### src/rtl/pwr_seq_pkg.sv
// Shared definitions for the n-rail power sequencer: state codes, fault types, delay constants.
package pwr_seq_pkg;

  typedef enum logic [3:0] {
    StOn     = 4'h0,
    StPwrDn  = 4'h2,
    StSettle = 4'h3,
    StPwrUp  = 4'h5,
    StIdle   = 4'h9,
    StFault  = 4'hF
  } seq_state_e;

  localparam logic [1:0] FltNone      = 2'd0;
  localparam logic [1:0] FltUpTimeout = 2'd1;
  localparam logic [1:0] FltPgLoss    = 2'd2;
  localparam logic [1:0] FltDnEmerg   = 2'd3;

  // Rail index reported for an emergency shutdown; no real rail uses it.
  localparam logic [2:0] EmergRail = 3'd7;

  localparam logic [15:0] dly_0ms   = 16'd0;
  localparam logic [15:0] dly_1ms   = 16'd1;
  localparam logic [15:0] dly_10ms  = 16'd10;
  localparam logic [15:0] dly_100ms = 16'd100;
  localparam logic [15:0] dly_1s    = 16'd1000;
  localparam logic [15:0] dly_10s   = 16'd10000;

  function automatic logic [2:0] lowest_set(input logic [7:0] v);
    logic [2:0] r;
    r = '0;
    for (int i = 7; i >= 0; i--) begin
      if (v[i]) r = i[2:0];
    end
    return r;
  endfunction

endpackage

### src/rtl/ms_tick_cnt.sv
// Clearable saturating millisecond counter with a count >= limit flag.
module ms_tick_cnt #(
  parameter int unsigned DLY_W = 16
) (
  input  logic             clk_i,
  input  logic             rst_i,
  input  logic             tick_i,
  input  logic             clr_i,
  input  logic [DLY_W-1:0] limit_i,
  output logic             ge_o
);

  logic [DLY_W-1:0] cnt_q, cnt_d, cnt_eff;

  // A clear takes effect immediately so the flag never reflects a stale count.
  always_comb begin
    cnt_eff = clr_i ? '0 : cnt_q;
    cnt_d   = cnt_eff;
    if (tick_i && (cnt_eff != '1)) cnt_d = cnt_eff + DLY_W'(1);
  end

  assign ge_o = (cnt_eff >= limit_i);

  always_ff @(posedge clk_i) begin
    if (rst_i) cnt_q <= '0;
    else       cnt_q <= cnt_d;
  end

endmodule

### src/rtl/pwr_seq_nrail.sv
// Master power sequencer: ordered rail bring-up with PG timeouts, reverse-order power-down,
// runtime PG-loss and emergency shutdown with a first-fault latch.
module pwr_seq_nrail
  import pwr_seq_pkg::*;
#(
  parameter int unsigned                   NUM_RAILS     = 4,
  parameter int unsigned                   DLY_W         = 16,
  parameter logic [NUM_RAILS*DLY_W-1:0]    RAIL_DLY_MS   = {4{dly_10ms}},
  parameter logic [DLY_W-1:0]              PG_TIMEOUT_MS = dly_10s,
  parameter logic [DLY_W-1:0]              OFF_DLY_MS    = dly_1ms
) (
  input  logic                 iClk,
  input  logic                 iRst,
  input  logic                 iTick_1ms,
  input  logic                 iPwr_Req,
  input  logic                 iEmerg_Off,
  input  logic                 iFault_Clr,
  input  logic [NUM_RAILS-1:0] iPwrgd,
  output logic [NUM_RAILS-1:0] oRail_En,
  output logic                 oAll_Pwrgd,
  output logic                 oFault_N,
  output logic [2:0]           oFault_Rail,
  output logic [1:0]           oFault_Type,
  output logic [3:0]           oDBG_FSM
);

  localparam logic [2:0]           LastIdx   = 3'(NUM_RAILS - 1);
  localparam logic [NUM_RAILS-1:0] FirstRail = {{(NUM_RAILS-1){1'b0}}, 1'b1};

  seq_state_e           state_q;
  logic [2:0]           idx_q;
  logic [NUM_RAILS-1:0] rail_en_q, sel_mask, nxt_mask, prv_mask;
  logic                 all_pwrgd_q, fault_n_q, dn_off_q, cnt_clr_q;
  logic [2:0]           fault_rail_q;
  logic [1:0]           fault_type_q;
  logic [7:0]           lost_all, lost_le, lost_lt;
  logic                 pg_cur, cnt_ge;
  logic [DLY_W-1:0]     dly_sel, cnt_limit;
  logic                 flt_hit;
  logic [1:0]           flt_type;
  logic [2:0]           flt_rail;

  always_comb begin
    sel_mask = '0;
    nxt_mask = '0;
    prv_mask = '0;
    lost_all = '0;
    lost_le  = '0;
    lost_lt  = '0;
    dly_sel  = '0;
    for (int i = 0; i < NUM_RAILS; i++) begin
      sel_mask[i] = (int'(idx_q) == i);
      nxt_mask[i] = (int'(idx_q) + 1 == i);
      prv_mask[i] = (int'(idx_q) == i + 1);
      lost_all[i] = ~iPwrgd[i];
      lost_le[i]  = ~iPwrgd[i] & (i <= int'(idx_q));
      lost_lt[i]  = ~iPwrgd[i] & (i < int'(idx_q));
      if (int'(idx_q) == i) dly_sel = RAIL_DLY_MS[i*DLY_W +: DLY_W];
    end
  end

  assign pg_cur = |(iPwrgd & sel_mask);

  // During power-down the counter first times the PG fall, then the inter-rail gap.
  always_comb begin
    case (state_q)
      StSettle: cnt_limit = dly_sel;
      StPwrDn:  cnt_limit = dn_off_q ? OFF_DLY_MS : PG_TIMEOUT_MS;
      default:  cnt_limit = PG_TIMEOUT_MS;
    endcase
  end

  ms_tick_cnt #(
    .DLY_W (DLY_W)
  ) u_ms_cnt (
    .clk_i   (iClk),
    .rst_i   (iRst),
    .tick_i  (iTick_1ms),
    .clr_i   (cnt_clr_q),
    .limit_i (cnt_limit),
    .ge_o    (cnt_ge)
  );

  // Fault detection in priority order: emergency, PG loss, timeout.
  always_comb begin
    flt_hit  = 1'b0;
    flt_type = FltNone;
    flt_rail = '0;
    if (iEmerg_Off && (state_q != StIdle) && (state_q != StFault)) begin
      flt_hit  = 1'b1;
      flt_type = FltDnEmerg;
      flt_rail = EmergRail;
    end else begin
      case (state_q)
        StPwrUp: begin
          if (|lost_lt) begin
            flt_hit  = 1'b1;
            flt_type = FltPgLoss;
            flt_rail = lowest_set(lost_lt);
          end else if (!pg_cur && cnt_ge) begin
            flt_hit  = 1'b1;
            flt_type = FltUpTimeout;
            flt_rail = idx_q;
          end
        end
        StSettle: begin
          if (|lost_le) begin
            flt_hit  = 1'b1;
            flt_type = FltPgLoss;
            flt_rail = lowest_set(lost_le);
          end
        end
        StOn: begin
          if (|lost_all) begin
            flt_hit  = 1'b1;
            flt_type = FltPgLoss;
            flt_rail = lowest_set(lost_all);
          end
        end
        StPwrDn: begin
          if (!dn_off_q && pg_cur && cnt_ge) begin
            flt_hit  = 1'b1;
            flt_type = FltDnEmerg;
            flt_rail = idx_q;
          end
        end
        default: ;
      endcase
    end
  end

  always_ff @(posedge iClk) begin
    if (iRst) begin
      state_q      <= StIdle;
      idx_q        <= '0;
      rail_en_q    <= '0;
      all_pwrgd_q  <= 1'b0;
      fault_n_q    <= 1'b1;
      fault_rail_q <= '0;
      fault_type_q <= FltNone;
      dn_off_q     <= 1'b0;
      cnt_clr_q    <= 1'b0;
    end else begin
      cnt_clr_q   <= 1'b0;
      all_pwrgd_q <= 1'b0;
      if (flt_hit) begin
        state_q      <= StFault;
        rail_en_q    <= '0;
        fault_n_q    <= 1'b0;
        fault_rail_q <= flt_rail;
        fault_type_q <= flt_type;
      end else begin
        case (state_q)
          StIdle: begin
            if (iPwr_Req && !iEmerg_Off) begin
              state_q   <= StPwrUp;
              idx_q     <= '0;
              rail_en_q <= FirstRail;
              cnt_clr_q <= 1'b1;
            end
          end
          StPwrUp: begin
            if (pg_cur) begin
              state_q   <= StSettle;
              cnt_clr_q <= 1'b1;
            end else if (!iPwr_Req) begin
              state_q   <= StPwrDn;
              dn_off_q  <= 1'b0;
              rail_en_q <= rail_en_q & ~sel_mask;
              cnt_clr_q <= 1'b1;
            end
          end
          StSettle: begin
            if (cnt_ge) begin
              if (idx_q == LastIdx) begin
                state_q <= StOn;
              end else begin
                state_q   <= StPwrUp;
                idx_q     <= idx_q + 3'd1;
                rail_en_q <= rail_en_q | nxt_mask;
                cnt_clr_q <= 1'b1;
              end
            end else if (!iPwr_Req) begin
              state_q   <= StPwrDn;
              dn_off_q  <= 1'b0;
              rail_en_q <= rail_en_q & ~sel_mask;
              cnt_clr_q <= 1'b1;
            end
          end
          StOn: begin
            if (!iPwr_Req) begin
              state_q   <= StPwrDn;
              dn_off_q  <= 1'b0;
              rail_en_q <= rail_en_q & ~sel_mask;
              cnt_clr_q <= 1'b1;
            end else begin
              all_pwrgd_q <= 1'b1;
            end
          end
          StPwrDn: begin
            if (!dn_off_q) begin
              if (!pg_cur) begin
                if (idx_q == '0) begin
                  state_q <= StIdle;
                end else begin
                  dn_off_q  <= 1'b1;
                  cnt_clr_q <= 1'b1;
                end
              end
            end else if (cnt_ge) begin
              idx_q     <= idx_q - 3'd1;
              rail_en_q <= rail_en_q & ~prv_mask;
              dn_off_q  <= 1'b0;
              cnt_clr_q <= 1'b1;
            end
          end
          StFault: begin
            if (iFault_Clr && !iPwr_Req && !iEmerg_Off) begin
              state_q      <= StIdle;
              idx_q        <= '0;
              fault_n_q    <= 1'b1;
              fault_rail_q <= '0;
              fault_type_q <= FltNone;
            end
          end
          default: state_q <= StIdle;
        endcase
      end
    end
  end

  assign oRail_En    = rail_en_q;
  assign oAll_Pwrgd  = all_pwrgd_q;
  assign oFault_N    = fault_n_q;
  assign oFault_Rail = fault_rail_q;
  assign oFault_Type = fault_type_q;
  assign oDBG_FSM    = state_q;

endmodule

### config.mk
export PLATFORM = ihp-sg13g2
export DESIGN_NAME = pwr_seq_nrail
export DESIGN_NICKNAME = d
export VERILOG_FILES = /design/src/rtl/pwr_seq_pkg.sv /design/src/rtl/ms_tick_cnt.sv /design/src/rtl/pwr_seq_nrail.sv
export SDC_FILE = /design/constraint.sdc
export NUM_CORES = 1
export LEC_CHECK = 0
export BUFFER_PORTS_ARGS = -buffer_cell sg13g2_buf_2
export CORE_MARGIN = 20
export CORE_UTILIZATION = 61
export DETAILED_ROUTE_END_ITERATION = 6
export PLACE_DENSITY = 0.8
export SYNTH_ARGS = -nofsm -noshare
export SYNTH_HDL_FRONTEND = slang
export SYNTH_SLANG_ARGS = --single-unit
### constraint.sdc
create_clock -name iClk -period 1.6 [get_ports iClk]
set_input_delay 0.16 -clock iClk [delete_from_list [all_inputs] [get_ports iClk]]
set_output_delay 0.16 -clock iClk [all_outputs]
set_load 0.05 [all_outputs]
# Word level (Yosys, flattened, before mapping)
# Cells that the tools add are included.
word_totals:
  regBits: 36
  latchBits: 0
  ramBits: 0
  romBits: 0
  input_bits: 10
  out_inout_bits: 15
  wordCells: 201
  mem_count: 0
op_classes:
  n_addsub: 4
  mul: 0
  div_mod_pow: 0
  n_lt_le_gt_ge: 8
  n_eq_ne: 33
  shift: 0
  n_mux: 92
  n_bitwise: 19
  reduce_logical: 34
op_table:
  columns: ["op", "count"]
  rows:
  - ["3-bit two-way mux", 25]
  - ["4-bit two-way mux", 17]
  - ["16-bit two-way mux", 4]
  - ["32-bit by 2-bit == test with 1-bit output (second input constant)", 1]
  - ["32-bit by 3-bit == test with 1-bit output (second input constant)", 1]
  - ["32-bit logical NOT", 1]
  - ["16-bit case mux with 2 select lines", 1]
  - ["1-bit two-way mux", 25]
  - ["3-bit case mux with 4 select lines", 2]
  - ["4-bit case mux with 6 select lines", 1]
  - ["2-bit two-way mux", 11]
  - ["2-bit inequality test (second input constant)", 11]
  - ["4-bit case mux with 5 select lines", 1]
  - ["3-bit inequality test (second input constant)", 6]
  - ["16-bit by 1-bit adder with 16-bit output (second input constant)", 1]
  - ["16-bit >= comparator", 1]
  - ["16-bit inequality test (second input constant)", 1]
  - ["4-bit OR reduction", 4]
  - ["14-bit two-way mux", 1]
  - ["4-bit bitwise AND", 3]
  - ["4-bit by 2-bit == test with 1-bit output (second input constant)", 3]
  - ["5-bit AND reduction", 2]
  - ["3-bit == test (second input constant)", 3]
  - ["1-bit logical AND", 9]
  - ["30 further kinds", 55]

# Logic depth before layout (Yosys ltp)
# Gate-level depths: netlist (run 1).
logic_depth:
  ltp_word: 14
  mapped_depth: 11
  ltp_nobuf: 8

# By module
# Synthesis (run 1) repeated with hierarchy kept, for this count alone.
unflattened:
  hier_cells: 416
  area_unflattened_um2: 5312.1
by_module_without_submodules:
  columns: ["mod", "n_inst", "cells_per_inst", "area_per_inst_um2", "seq_area_each_um2"]
  rows:
  - ["pwr_seq_nrail", 1, 256, 3209.6, 979.8]
  - ["ms_tick_cnt", 1, 160, 2102.5, 783.8]

# Worst setup path after synthesis (run 1)
# Ideal clock, no wire load.
synth_path:
  path_type: "register to register"
  from: "register state_q[3] (netlist: oDBG_FSM[3])"
  to: "register rail_en_q[3] (netlist: oRail_En[3])"
  setup_time_ps: 125
  t_arrival_ps: 1464
  required_time_ps: 1475
  slack_ps: 11
  path_stages_with_launch: 11
  n_path_buf: 2
  synth_period_minus_slack_ps: 1589
  cell_sequence: "dfrbpq_1 -> buf_8 -> or2_1 -> buf_4 -> o21ai_1 -> a21oi_2 -> nor3_2 -> nor3_2 -> a21oi_1 -> or4_1 -> a21oi_1"
synth_between:
  elab_chain_cells: 9
  word_cells_on_any_way: 28
  cone_classes: "order compare: 1; eq/ne: 11; mux: 8; reduce/logical: 8"
synth_rtl:
  columns: ["item", "line", "text"]
  rows:
  - ["from (decl)", "pwr_seq_nrail.sv:30", "seq_state_e state_q;"]
  - ["from (signal assigned)", "pwr_seq_nrail.sv:134", "state_q <= StIdle;"]
  - ["from (signal assigned)", "pwr_seq_nrail.sv:147", "state_q <= StFault;"]
  - ["from (signal assigned)", "pwr_seq_nrail.sv:156", "state_q <= StPwrUp;"]
  - ["4-bit by 2-bit == test with 1-bit output", "pwr_seq_nrail.sv:66, pwr_seq_nrail.sv:94, pwr_seq_nrail.sv:153", null]
  - ["16-bit case mux with 2 select lines", "pwr_seq_nrail.sv:66", "case (state_q)"]
  - ["16-bit >= comparator", "ms_tick_cnt.sv:22", "assign ge_o = (cnt_eff >= limit_i);"]
  - ["1-bit logical AND", "pwr_seq_nrail.sv:100", "end else if (!pg_cur && cnt_ge) begin"]
  - ["1-bit two-way mux", "pwr_seq_nrail.sv:100", null]
  - ["1-bit two-way mux", "pwr_seq_nrail.sv:96", "if (|lost_lt) begin"]
  - ["1-bit case mux with 4 select lines", "pwr_seq_nrail.sv:94", "case (state_q)"]
  - ["1-bit two-way mux", "pwr_seq_nrail.sv:89", "if (iEmerg_Off && (state_q != StIdle) && (state_q != StFault)) begin"]
  - ["2-bit OR reduction (no line)", null, null]
  - ["to (signal assigned)", "pwr_seq_nrail.sv:158", "rail_en_q <= FirstRail;"]
  - ["to (signal assigned)", "pwr_seq_nrail.sv:169", "rail_en_q <= rail_en_q & ~sel_mask;"]
  - ["to (signal assigned)", "pwr_seq_nrail.sv:180", "rail_en_q <= rail_en_q | nxt_mask;"]
  - ["to (decl)", "pwr_seq_nrail.sv:32", "logic [NUM_RAILS-1:0] rail_en_q, sel_mask, nxt_mask, prv_mask;"]
# Several ways; a longest one is shown, not always the timed one.
# A chain may end at the register's enable or synchronous reset.

# Final worst setup path (run 1)
layout_path:
  from: "register state_q[2] (netlist: oDBG_FSM[2])"
  to: "register fault_type_q[1] (netlist: oFault_Type[1])"
layout_between:
  elab_chain_cells: 10
  word_cells_on_any_way: 25
  cone_classes: "order compare: 1; eq/ne: 6; mux: 10; reduce/logical: 8"
layout_rtl:
  columns: ["item", "line", "text"]
  rows:
  - ["4-bit by 2-bit == test with 1-bit output", "pwr_seq_nrail.sv:66, pwr_seq_nrail.sv:94", null]
  - ["16-bit case mux with 2 select lines", "pwr_seq_nrail.sv:66", null]
  - ["16-bit >= comparator", "ms_tick_cnt.sv:22", null]
  - ["1-bit logical AND", "pwr_seq_nrail.sv:100", null]
  - ["1-bit two-way mux", "pwr_seq_nrail.sv:100", null]
  - ["1-bit two-way mux", "pwr_seq_nrail.sv:96", null]
  - ["1-bit case mux with 4 select lines", "pwr_seq_nrail.sv:94", null]
  - ["1-bit two-way mux", "pwr_seq_nrail.sv:89", null]
  - ["2-bit nonzero test (no line)", null, null]
  - ["2-bit AND reduction (no line)", null, null]
  - ["to (signal assigned)", "pwr_seq_nrail.sv:140", "fault_type_q <= FltNone;"]
  - ["to (signal assigned)", "pwr_seq_nrail.sv:151", "fault_type_q <= flt_type;"]
  - ["to (signal assigned)", "pwr_seq_nrail.sv:223", "fault_type_q <= FltNone;"]
  - ["to (decl)", "pwr_seq_nrail.sv:35", "logic [1:0] fault_type_q;"]
# Several ways; a longest one is shown, not always the timed one.

==> results of run 1 <==
==> synthesized netlist by cell type, drive strengths merged <==
cell,number,area [sq um]
a21o,7,88.9
a21oi,36,332
a221oi,9,131
a22oi,7,75.9
and2,9,83.5
and3,3,38.1
and4,1,14.5
buf,18,187
dfrbpq,36,1760
inv,20,109
mux2,3,54.4
mux4,1,38.1
nand2,42,305
nand2b,16,156
nand3,20,181
nand3b,5,63.5
nand4,6,65.3
nor2,50,370
nor2b,14,127
nor3,17,176
nor4,6,87.1
o21ai,40,363
or2,8,72.6
or3,1,12.7
or4,4,58.1
tiehi,1,7.26
xnor2,10,145
xor2,5,72.6
==> routing by layer <==
layer	GRT usage	vias up	part of all wire
Metal5	0	-	0.0081
Metal4	0.00161	11	0.087
Metal3	0.163	184	0.47
Metal2	0.212	1489	0.43
Metal1	-	1598	-
==> what timing repair did <==
item / in CTS / in global routing
setup buffers: 2 / 14
setup endpoints to repair: 1 / 25
gates resized for setup: 0 / 21
pin swaps: 1 / 12
==> worst max-delay path: stages (launching register included) <==
cell	delay, ns
dfrbpq_1	0.23
or2_1	0.18
o21ai_1	0.18
a21oi_2	0.13
nor3_2	0.19
nor4_2	0.13
buf_1	0.10
nor2_1	0.15
nand3_1	0.12
a21oi_1	0.08
==> area by class of cell <==
type	count	area [sq um]	share of cell area
clock buffer	9	131	0.0211
tie	36	261	0.0422
multi-input combinational	320	3170	0.512
timing repair buffer	90	720	0.116
clock inverter	4	21.8	0.00352
sequential	36	1780	0.287
inverter	20	109	0.0176
==> where the power goes <==
group | switching (mW) | total (mW) | internal [mW]
Sequential | 0.0700 | 1.46 | 1.39
Clock | 0.229 | 0.443 | 0.214
Combinational | 0.876 | 1.31 | 0.436
==> placed cells by master (no fill, tap or decap), drive strengths merged <==
| master | count |
|---|---|
| and3 | 3 |
| a21o | 7 |
| xnor2 | 10 |
| nor2 | 50 |
| a21oi | 36 |
| a221oi | 9 |
| o21ai | 40 |
| or2 | 8 |
| inv | 24 |
| nand4 | 6 |
| nor3 | 17 |
| nand3b | 5 |
| or3 | 1 |
| mux4 | 1 |
| nor4 | 6 |
| mux2 | 3 |
| nor2b | 14 |
| xor2 | 5 |
| or4 | 4 |
| nand2 | 42 |
| dfrbpq | 36 |
| and2 | 9 |
| and4 | 1 |
| nand2b | 16 |
| buf | 99 |
| a22oi | 7 |
| nand3 | 20 |
| tiehi | 36 |
==> worst max path at each step <==
stage | startpoint | endpoint | slack [ns] | depth (start not counted)
2_1_floorplan | oDBG_FSM[3] | oRail_En[3] | 0.01 | 10
3_3_place_gp | oDBG_FSM[0] | oFault_Rail[0] | 0.06 | 9
3_5_place_dp | u_ms_cnt.cnt_q[8] | oFault_Rail[1] | 0.01 | 9
4_1_cts | idx_q[0] | oFault_Rail[1] | 0.02 | 8
5_1_grt | oDBG_FSM[2] | oFault_Type[1] | -0.09 | 9
6_report | oDBG_FSM[2] | oFault_Type[1] | -0.01 | 9
==> metrics by stage <==
step | util | cell area, sq um | total power, mW | TNS [ns]
2_1_floorplan | - | 5430 | 2.32 | 0
3_3_place_gp | 0.732 | 5840 | 2.68 | 0
3_5_place_dp | 0.732 | 5840 | 2.68 | 0
4_1_cts | 0.753 | 6000 | 3.13 | 0
5_1_grt | 0.776 | 6190 | 3.35 | -0.542
6_report | 0.776 | 6190 | 3.21 | -0.0120
==> registers in the layout, summed over array words and instances, names as in the netlist, 2 cells and up <==
signal and flops:
idx_q 3, oDBG_FSM 4, oFault_Rail 3, oFault_Type 2, oRail_En 4, u_ms_cnt.cnt_q 16
==> kinds of logic after synthesis <==
| kind of cell | after synthesis |
|---|---|
| xor gates and xnor gates | 15 |
| AOI/OAI and AO/OA | 99 |
| muxes | 4 |
| other | 1 |
| DFF | 36 |
| and+or+nand+nor | 202 |
| buffers and inverters | 38 |
==> results.toml, run 1 <==
[status]
status = "finished, violations left"
violations = "setup timing"

[placed_design]
gp_congestion = 0.569
dp_slack_ns = 0.0130
dpl.cell_count = 486
hpwlAfterDp_mm = 9.23
portBuffers = 24

[timing]
finalCritPeriodShare = 1.01
finalSetupViolCount = 1
max_slew_margin = 0.909
whs_ns = 0.218
finalHoldViolCount = 0
drv_fanout = 0
period_needed_ns = 1.61
worst_pin_slew_ns = 0.229
worst_slack_ns = -0.0120
fin_skew_ns = 0.0101
max_freq_mhz = 620
drv_slew = 0

[logic_synthesis]
syn-mean-instance-area_sq_um = 13.1
ys_types = 38
synth_comb_area_leader = "simple AND/OR/NAND/NOR gates"
synth-compound-area-share = 0.191
synth_xor_area_frac = 0.0420
synthMuxAreaShare = 0.0179
yosys.area_share.simple = 0.350
netlist_area_sq_um = 5180
yosysWarnings = 1
postSynthCellCount = 395
synth-seq-cells = 36
seq_area_frac_synth = 0.341

[clock_tree]
cts_max_level = 3
cts_made_buffers = 9
clock_latency_ns = 0.23
cts_tree = "built"
cts-root-buf = "buf_4"
path_clk_slew_ns = 0.04
cts_hold_buf = 0
clock_path_buffers = 2
clock_sinks = 36

[power_and_ir_drop]
vdd_drop_max_mv = 13.8
cellPowerDensity_nw_per_um2 = 519
leakage_nw = 140

[critical_path]
cp.required_ns = 1.70
r2r_end = "oFault_Type[1]"
rrSetupSlack_ns = -0.01
cp-end-kind = "register"
crit_path_max_fanout = 6
crit_type = "reg -> reg"
critPathArrivalTime_ns = 1.71
r2r_start = "oDBG_FSM[2]"
r2r_cells = 9
cp-start-kind = "register"

[finish]
nets = 523
drive_gt1_frac = 0.142
final_cells = 515
fillers = 371
diodes = 0
area_growth_pct = 19.5

[grt]
grt_pass1_wl_mm = 18.5
grt_util_all_layers = 0.0927
grt_pass1_vias = 3149
grt_max_degree = 9
grt_antenna_before_repair = 0
grt-ovfl-total = 0

[floorplanning]
start_util = 0.650
rows = 23
io_pins = 25
taps = 0
die-width_microns = 132
die_area_sq_um = 17500
core_area_sq_um = 7970
chipHeight_microns = 132

[detailed_routing]
vias = 3282
ant_nets = 0
route.metal3.wl_mm = 5.79
drc = 0
routed_wl_mm = 12.2
dr.pass1.iters = 4
wl_metal2_mm = 5.25
wl_metal4_mm = 1.06
vias_per_cell = 6.37
routedWlPerCell_microns = 23.7
first_iter_violations = 234

[hold_path]
hold_end = "oDBG_FSM[1]"
hold_path.class = "in -> reg"
min_from = "iPwr_Req"
holdPathStages = 3

[run]
max_cap_viol_count = 0
No activity file was read; power rests on OpenSTA's default activity.
==> run 2: changes to the inputs <==
--- a/config.mk
+++ b/config.mk
@@ -10,6 +10,7 @@
 export CORE_UTILIZATION = 61
 export DETAILED_ROUTE_END_ITERATION = 6
 export PLACE_DENSITY = 0.8
+export SKIP_CTS_REPAIR_TIMING = 1
 export SYNTH_ARGS = -nofsm -noshare
 export SYNTH_HDL_FRONTEND = slang
 export SYNTH_SLANG_ARGS = --single-unit
==> run 2 against run 1 <==
Effect of this change:
- the run now ends clean
- register-to-register slack improved by 0.03 ns
- count of clock-buffer cells in the layout did not move
- worst hold slack got worse by 0.0012 ns
- sequential share of layout area increased by 0.050 points
- critical path depth stayed put
- via count fell by 1.4%
- sequential cell count unchanged
- non-clock buffer count is 1 lower
- final area hardly changed
- combinational power about the same
- critical path type unchanged
- critical endpoint unchanged
- highest routed layer unchanged
==> results.toml, run 2 (synthesis results as in run 1) <==
[floorplanning]
die_area_sq_um = 17500
taps = 0
start_util = 0.650
io_pins = 25
core_area_sq_um = 7970
rows = 23
die-width_microns = 132
chipHeight_microns = 132

[clock_tree]
clock_sinks = 36
cts_made_buffers = 9
cts-root-buf = "buf_4"
clock_path_buffers = 2
path_clk_slew_ns = 0.04
cts_tree = "built"
clock_latency_ns = 0.23
cts_max_level = 3

[power_and_ir_drop]
leakage_nw = 139
p_sw_mw = 1.17
cellPowerDensity_nw_per_um2 = 519
internal_power_mw = 2.04
vdd_drop_max_mv = 13.9
clkPwrFrac = 0.138
swShare = 0.366
p_comb_frac = 0.409
fin_total_pwr_mw = 3.21
power.share.sequential = 0.454

[timing]
fin_skew_ns = 0.0102
finalCritPeriodShare = 0.988
period_needed_ns = 1.58
drv_slew = 0
finalSetupViolCount = 0
max_freq_mhz = 633
tns_ns = 0
max_slew_margin = 0.904
worst_slack_ns = 0.0191
finalHoldViolCount = 0
drv_fanout = 0
worst_pin_slew_ns = 0.240

[finish]
final_common_cell = "buf_1"
registers.top_by_ff_count = "u_ms_cnt.cnt_q"
area_growth_pct = 19.6
largest_reg_flops = 16
final_cell_mix = "55 x buf_1, 45 x nor2_1, 42 x nand2_1, 40 x o21ai_1, 36 x tiehi"
drive_gt1_frac = 0.148
fillers = 371
diodes = 0
final_core_util = 0.777
nets = 522

[critical_path]
cp-start-kind = "register"
cp.required_ns = 1.70
cp-end-kind = "register"
crit_path_max_fanout = 6
critPathArrivalTime_ns = 1.68
crit_type = "reg -> reg"

[grt]
grt_antenna_before_repair = 0
grt_pass1_wl_mm = 18.4
grt-ovfl-total = 0
grt_pass1_vias = 3147
grt_max_degree = 9
grt_util_all_layers = 0.0925

[detailed_routing]
routed_wl_mm = 12.1
vias_per_cell = 6.29
dr.pass1.iters = 6
vias = 3235
ant_nets = 0
first_iter_violations = 181
drc = 0
routedWlPerCell_microns = 23.6

[placed_design]
hpwlAfterDp_mm = 9.23
dp_slack_ns = 0.0130
portBuffers = 24
gp_congestion = 0.569

[hold_path]
hold_path.class = "in -> reg"

[status]
status = "finished clean"

[run]
max_cap_viol_count = 0
-- run 2: changes by cell type in the layout (fill, tap and decap cells not counted), sizes merged --
cell  previous run  this run
buf             99        98
-- run 2: path summary, 6_finish.rpt --
check / from / endpoint / slack [ns] / cells past startpoint
setup / recovery: oDBG_FSM[2] / oFault_Type[1] / 0.02 / 9
hold reg to reg: oRail_En[0] / oRail_En[0] / 0.31 / 2
hold / removal: iPwr_Req / oDBG_FSM[1] / 0.22 / 3
setup reg to reg: oDBG_FSM[2] / oFault_Type[1] / 0.02 / 9
-- run 2: layout make-up --
| class | count | area (sq um) | share of cell area |
|---|---|---|---|
| Multi-Input combinational cell | 320 | 3170 | 0.513 |
| Inverter | 20 | 109 | 0.0176 |
| Clock inverter | 4 | 21.8 | 0.00352 |
| Tie cell | 36 | 261 | 0.0422 |
| Sequential cell | 36 | 1780 | 0.288 |
| Clock buffer | 9 | 131 | 0.0211 |
| Timing Repair Buffer | 89 | 713 | 0.115 |
-- run 2: power groups by stage --
| stage | Clock [mW] | Combinational (mW) | Sequential [mW] |
|---|---|---|---|
| after global placement | 0 | 1.21 | 1.47 |
| after floorplan | 0 | 0.692 | 1.63 |
| after CTS | 0.454 | 1.22 | 1.45 |
| after global routing | 0.487 | 1.40 | 1.47 |
| after detailed placement | 0 | 1.21 | 1.47 |
| final | 0.442 | 1.31 | 1.46 |
-- run 2: through the flow --
| step | cell area [sq um] | hold WS [ns] | cells |
|---|---|---|---|
| after floorplan | 5430 | 0.290 | 430 |
| after global placement | 5840 | 0.292 | 486 |
| after detailed placement | 5840 | 0.296 | 486 |
| after CTS | 5990 | 0.200 | 499 |
| after global routing | 6190 | 0.211 | 514 |
| final | 6190 | 0.217 | 514 |
-- run 2: per-layer routing --
| layer | GRT usage | vias up | wire, microns |
|---|---|---|---|
| Metal5 | 0 | - | 99 |
| Metal4 | 0.00161 | 11 | 1090 |
| Metal1 | - | 1597 | - |
| Metal3 | 0.163 | 179 | 5780 |
| Metal2 | 0.211 | 1448 | 5160 |
-- run 2: critical path: stages (launching register included) --
cell,delay [ns]
dfrbpq_1,0.23
or2_1,0.18
o21ai_1,0.18
a21oi_2,0.12
nor3_2,0.18
nor4_2,0.11
buf_1,0.10
nor2_1,0.15
nand3_1,0.11
a21oi_1,0.08
==> run 3: changes to the inputs <==
==> constraint.sdc (replaced) <==
create_clock -name iClk -period 1.65 [get_ports iClk]
set_input_delay 0.165 -clock iClk [delete_from_list [all_inputs] [get_ports iClk]]
set_output_delay 0.165 -clock iClk [all_outputs]
set_load 0.05 [all_outputs]
==> run 3 against run 2 <==
Effect of this change:
- maximum frequency down 0.64%
- non-clock buffer count down 12
- final area fell by 2.7%
- register-to-register slack improved by 0.04 ns
- via count is 1.0% lower
- count of clock-buffer cells in the layout unchanged
==> results.toml, run 3 (synthesis results as in run 1) <==
[status]
status = "finished clean"

[power_and_ir_drop]
vdd_drop_max_mv = 8.76
cellPowerDensity_nw_per_um2 = 503
internal_power_mw = 1.94
p_comb_frac = 0.395
power.share.sequential = 0.466
p_sw_mw = 1.08
leakage_nw = 146
swShare = 0.358
clkPwrFrac = 0.139

[timing]
worst_pin_slew_ns = 0.286
drv_slew = 0
drv_fanout = 0
max_slew_margin = 0.886
finalCritPeriodShare = 0.964
period_needed_ns = 1.59
fin_skew_ns = 0.0110
tns_ns = 0
finalHoldViolCount = 0
max_freq_mhz = 629
finalSetupViolCount = 0

[critical_path]
r2r_start = "idx_q[0]"
critPathArrivalTime_ns = 1.71
rrSetupSlack_ns = 0.06
r2r_end = "dn_off_q"
cp-start-kind = "register"
crit_type = "reg -> reg"
cp-end-kind = "register"
r2r_cells = 9
cp_cell_sequence = "mux4_1, and2_2, nand2b_2, and2_1, nor4_2, buf_1, nand2b_1, o21ai_1, a21o_1"
crit_path_max_fanout = 8
crit_path_max_incr_delay_ns = 0.27
startpoint = "idx_q[0]"
slowest_stage = "dfrbpq_1"
endpoint = "dn_off_q"
cp.required_ns = 1.77

[finish]
fillers = 388
final_cell_mix = "50 x buf_1, 48 x nor2_1, 42 x nand2_1, 40 x o21ai_1, 36 x tiehi"
regArea_sq_um = 1770
multi_input_area_sq_um = 3120
largest_reg_flops = 16
area_growth_pct = 16.3
diodes = 0
fin_area_sq_um = 6020
registers.top_by_ff_count = "u_ms_cnt.cnt_q"
nets = 510
final_common_cell = "buf_1"
drive_gt1_frac = 0.106

[clock_tree]
clock_path_buffers = 2
cts_max_level = 3
cts_made_buffers = 9
path_clk_slew_ns = 0.05
clock_sinks = 36
cts-root-buf = "buf_4"
cts_tree = "built"
clock_latency_ns = 0.23

[placed_design]
hpwlAfterDp_mm = 8.94
postPlaceCellArea_sq_um = 5800
gp_congestion = 0.567
portBuffers = 24

[floorplanning]
io_pins = 25
die-width_microns = 132
rows = 23
core_area_sq_um = 7970
chipHeight_microns = 132
die_area_sq_um = 17500
taps = 0
start_util = 0.650

[grt]
grt_pass1_wl_mm = 17.6
grt_max_degree = 9
grt-ovfl-total = 0
grt_antenna_before_repair = 0
grt_util_all_layers = 0.0879
grt_pass1_vias = 3087

[hold_path]
hold_path.class = "in -> reg"
holdPathStages = 2

[detailed_routing]
vias_per_cell = 6.38
first_iter_violations = 215
dr.pass1.iters = 4
drc = 0
routedWlPerCell_microns = 22.0
routed_wl_mm = 11.0
vias = 3202
ant_nets = 0

[run]
max_cap_viol_count = 0
run 3: cell types whose count changed in the layout (fill, tap and decap cells not counted), sizes merged:
cell  previous run  this run
buf             98        86
run 3: power groups by stage:
stage          sequential (mW)  clock, mW  combinational (mW)
6_report                  1.41      0.422                1.20
5_1_grt                   1.42      0.460                1.29
4_1_cts                   1.41      0.432                1.16
3_5_place_dp              1.43          0                1.15
3_3_place_gp              1.42          0                1.16
2_1_floorplan             1.58          0               0.671
run 3: stage by stage:
step	worst slack (ns)	std cells	utilization	power, mW	hold slack [ns]
after floorplan	0.0608	430	-	2.25	0.290
after detailed placement	0.0429	482	0.728	2.58	0.295
after global routing	-0.0163	502	0.756	3.17	0.101
after CTS	0.0362	495	0.747	3.00	0.0977
final	0.0589	502	0.756	3.03	0.104
after global placement	0.0892	482	0.728	2.57	0.290
run 3: area by class of cell:
class	instances	share of cell area
repair buffers	77	0.101
multi-input cells	320	0.519
inverters	20	0.0181
flip-flops and latches	36	0.294
tie cells	36	0.0434
clock inverters	4	0.00362
clock buffers	9	0.0217
run 3: worst min path at each step:
stage	from	to	slack (ns)
floorplan	u_ms_cnt.cnt_q[15]	u_ms_cnt.cnt_q[15]	0.29
global placement	oFault_Rail[2]	oFault_Rail[2]	0.29
detailed placement	oFault_Rail[2]	oFault_Rail[2]	0.30
CTS	iRst	oDBG_FSM[1]	0.1
global route	iRst	oDBG_FSM[1]	0.10
finish	iRst	oDBG_FSM[1]	0.10
run 3: worst max-delay path: cells and delay by family (launching register included):
kind            cells  cell delay [ns]
simple gates        5             0.63
flops               1             0.27
mux                 1             0.26
compound gates      2             0.19
buf+inv             1             0.14
run 3: per-layer routing:
layer   vias up  global-route usage  wire length (microns)
Metal2     1455               0.200                   4830
Metal1     1582                   -                      -
Metal3      147               0.149                   5340
Metal5        -             0.00657                    201
Metal4       18             0.00108                    670
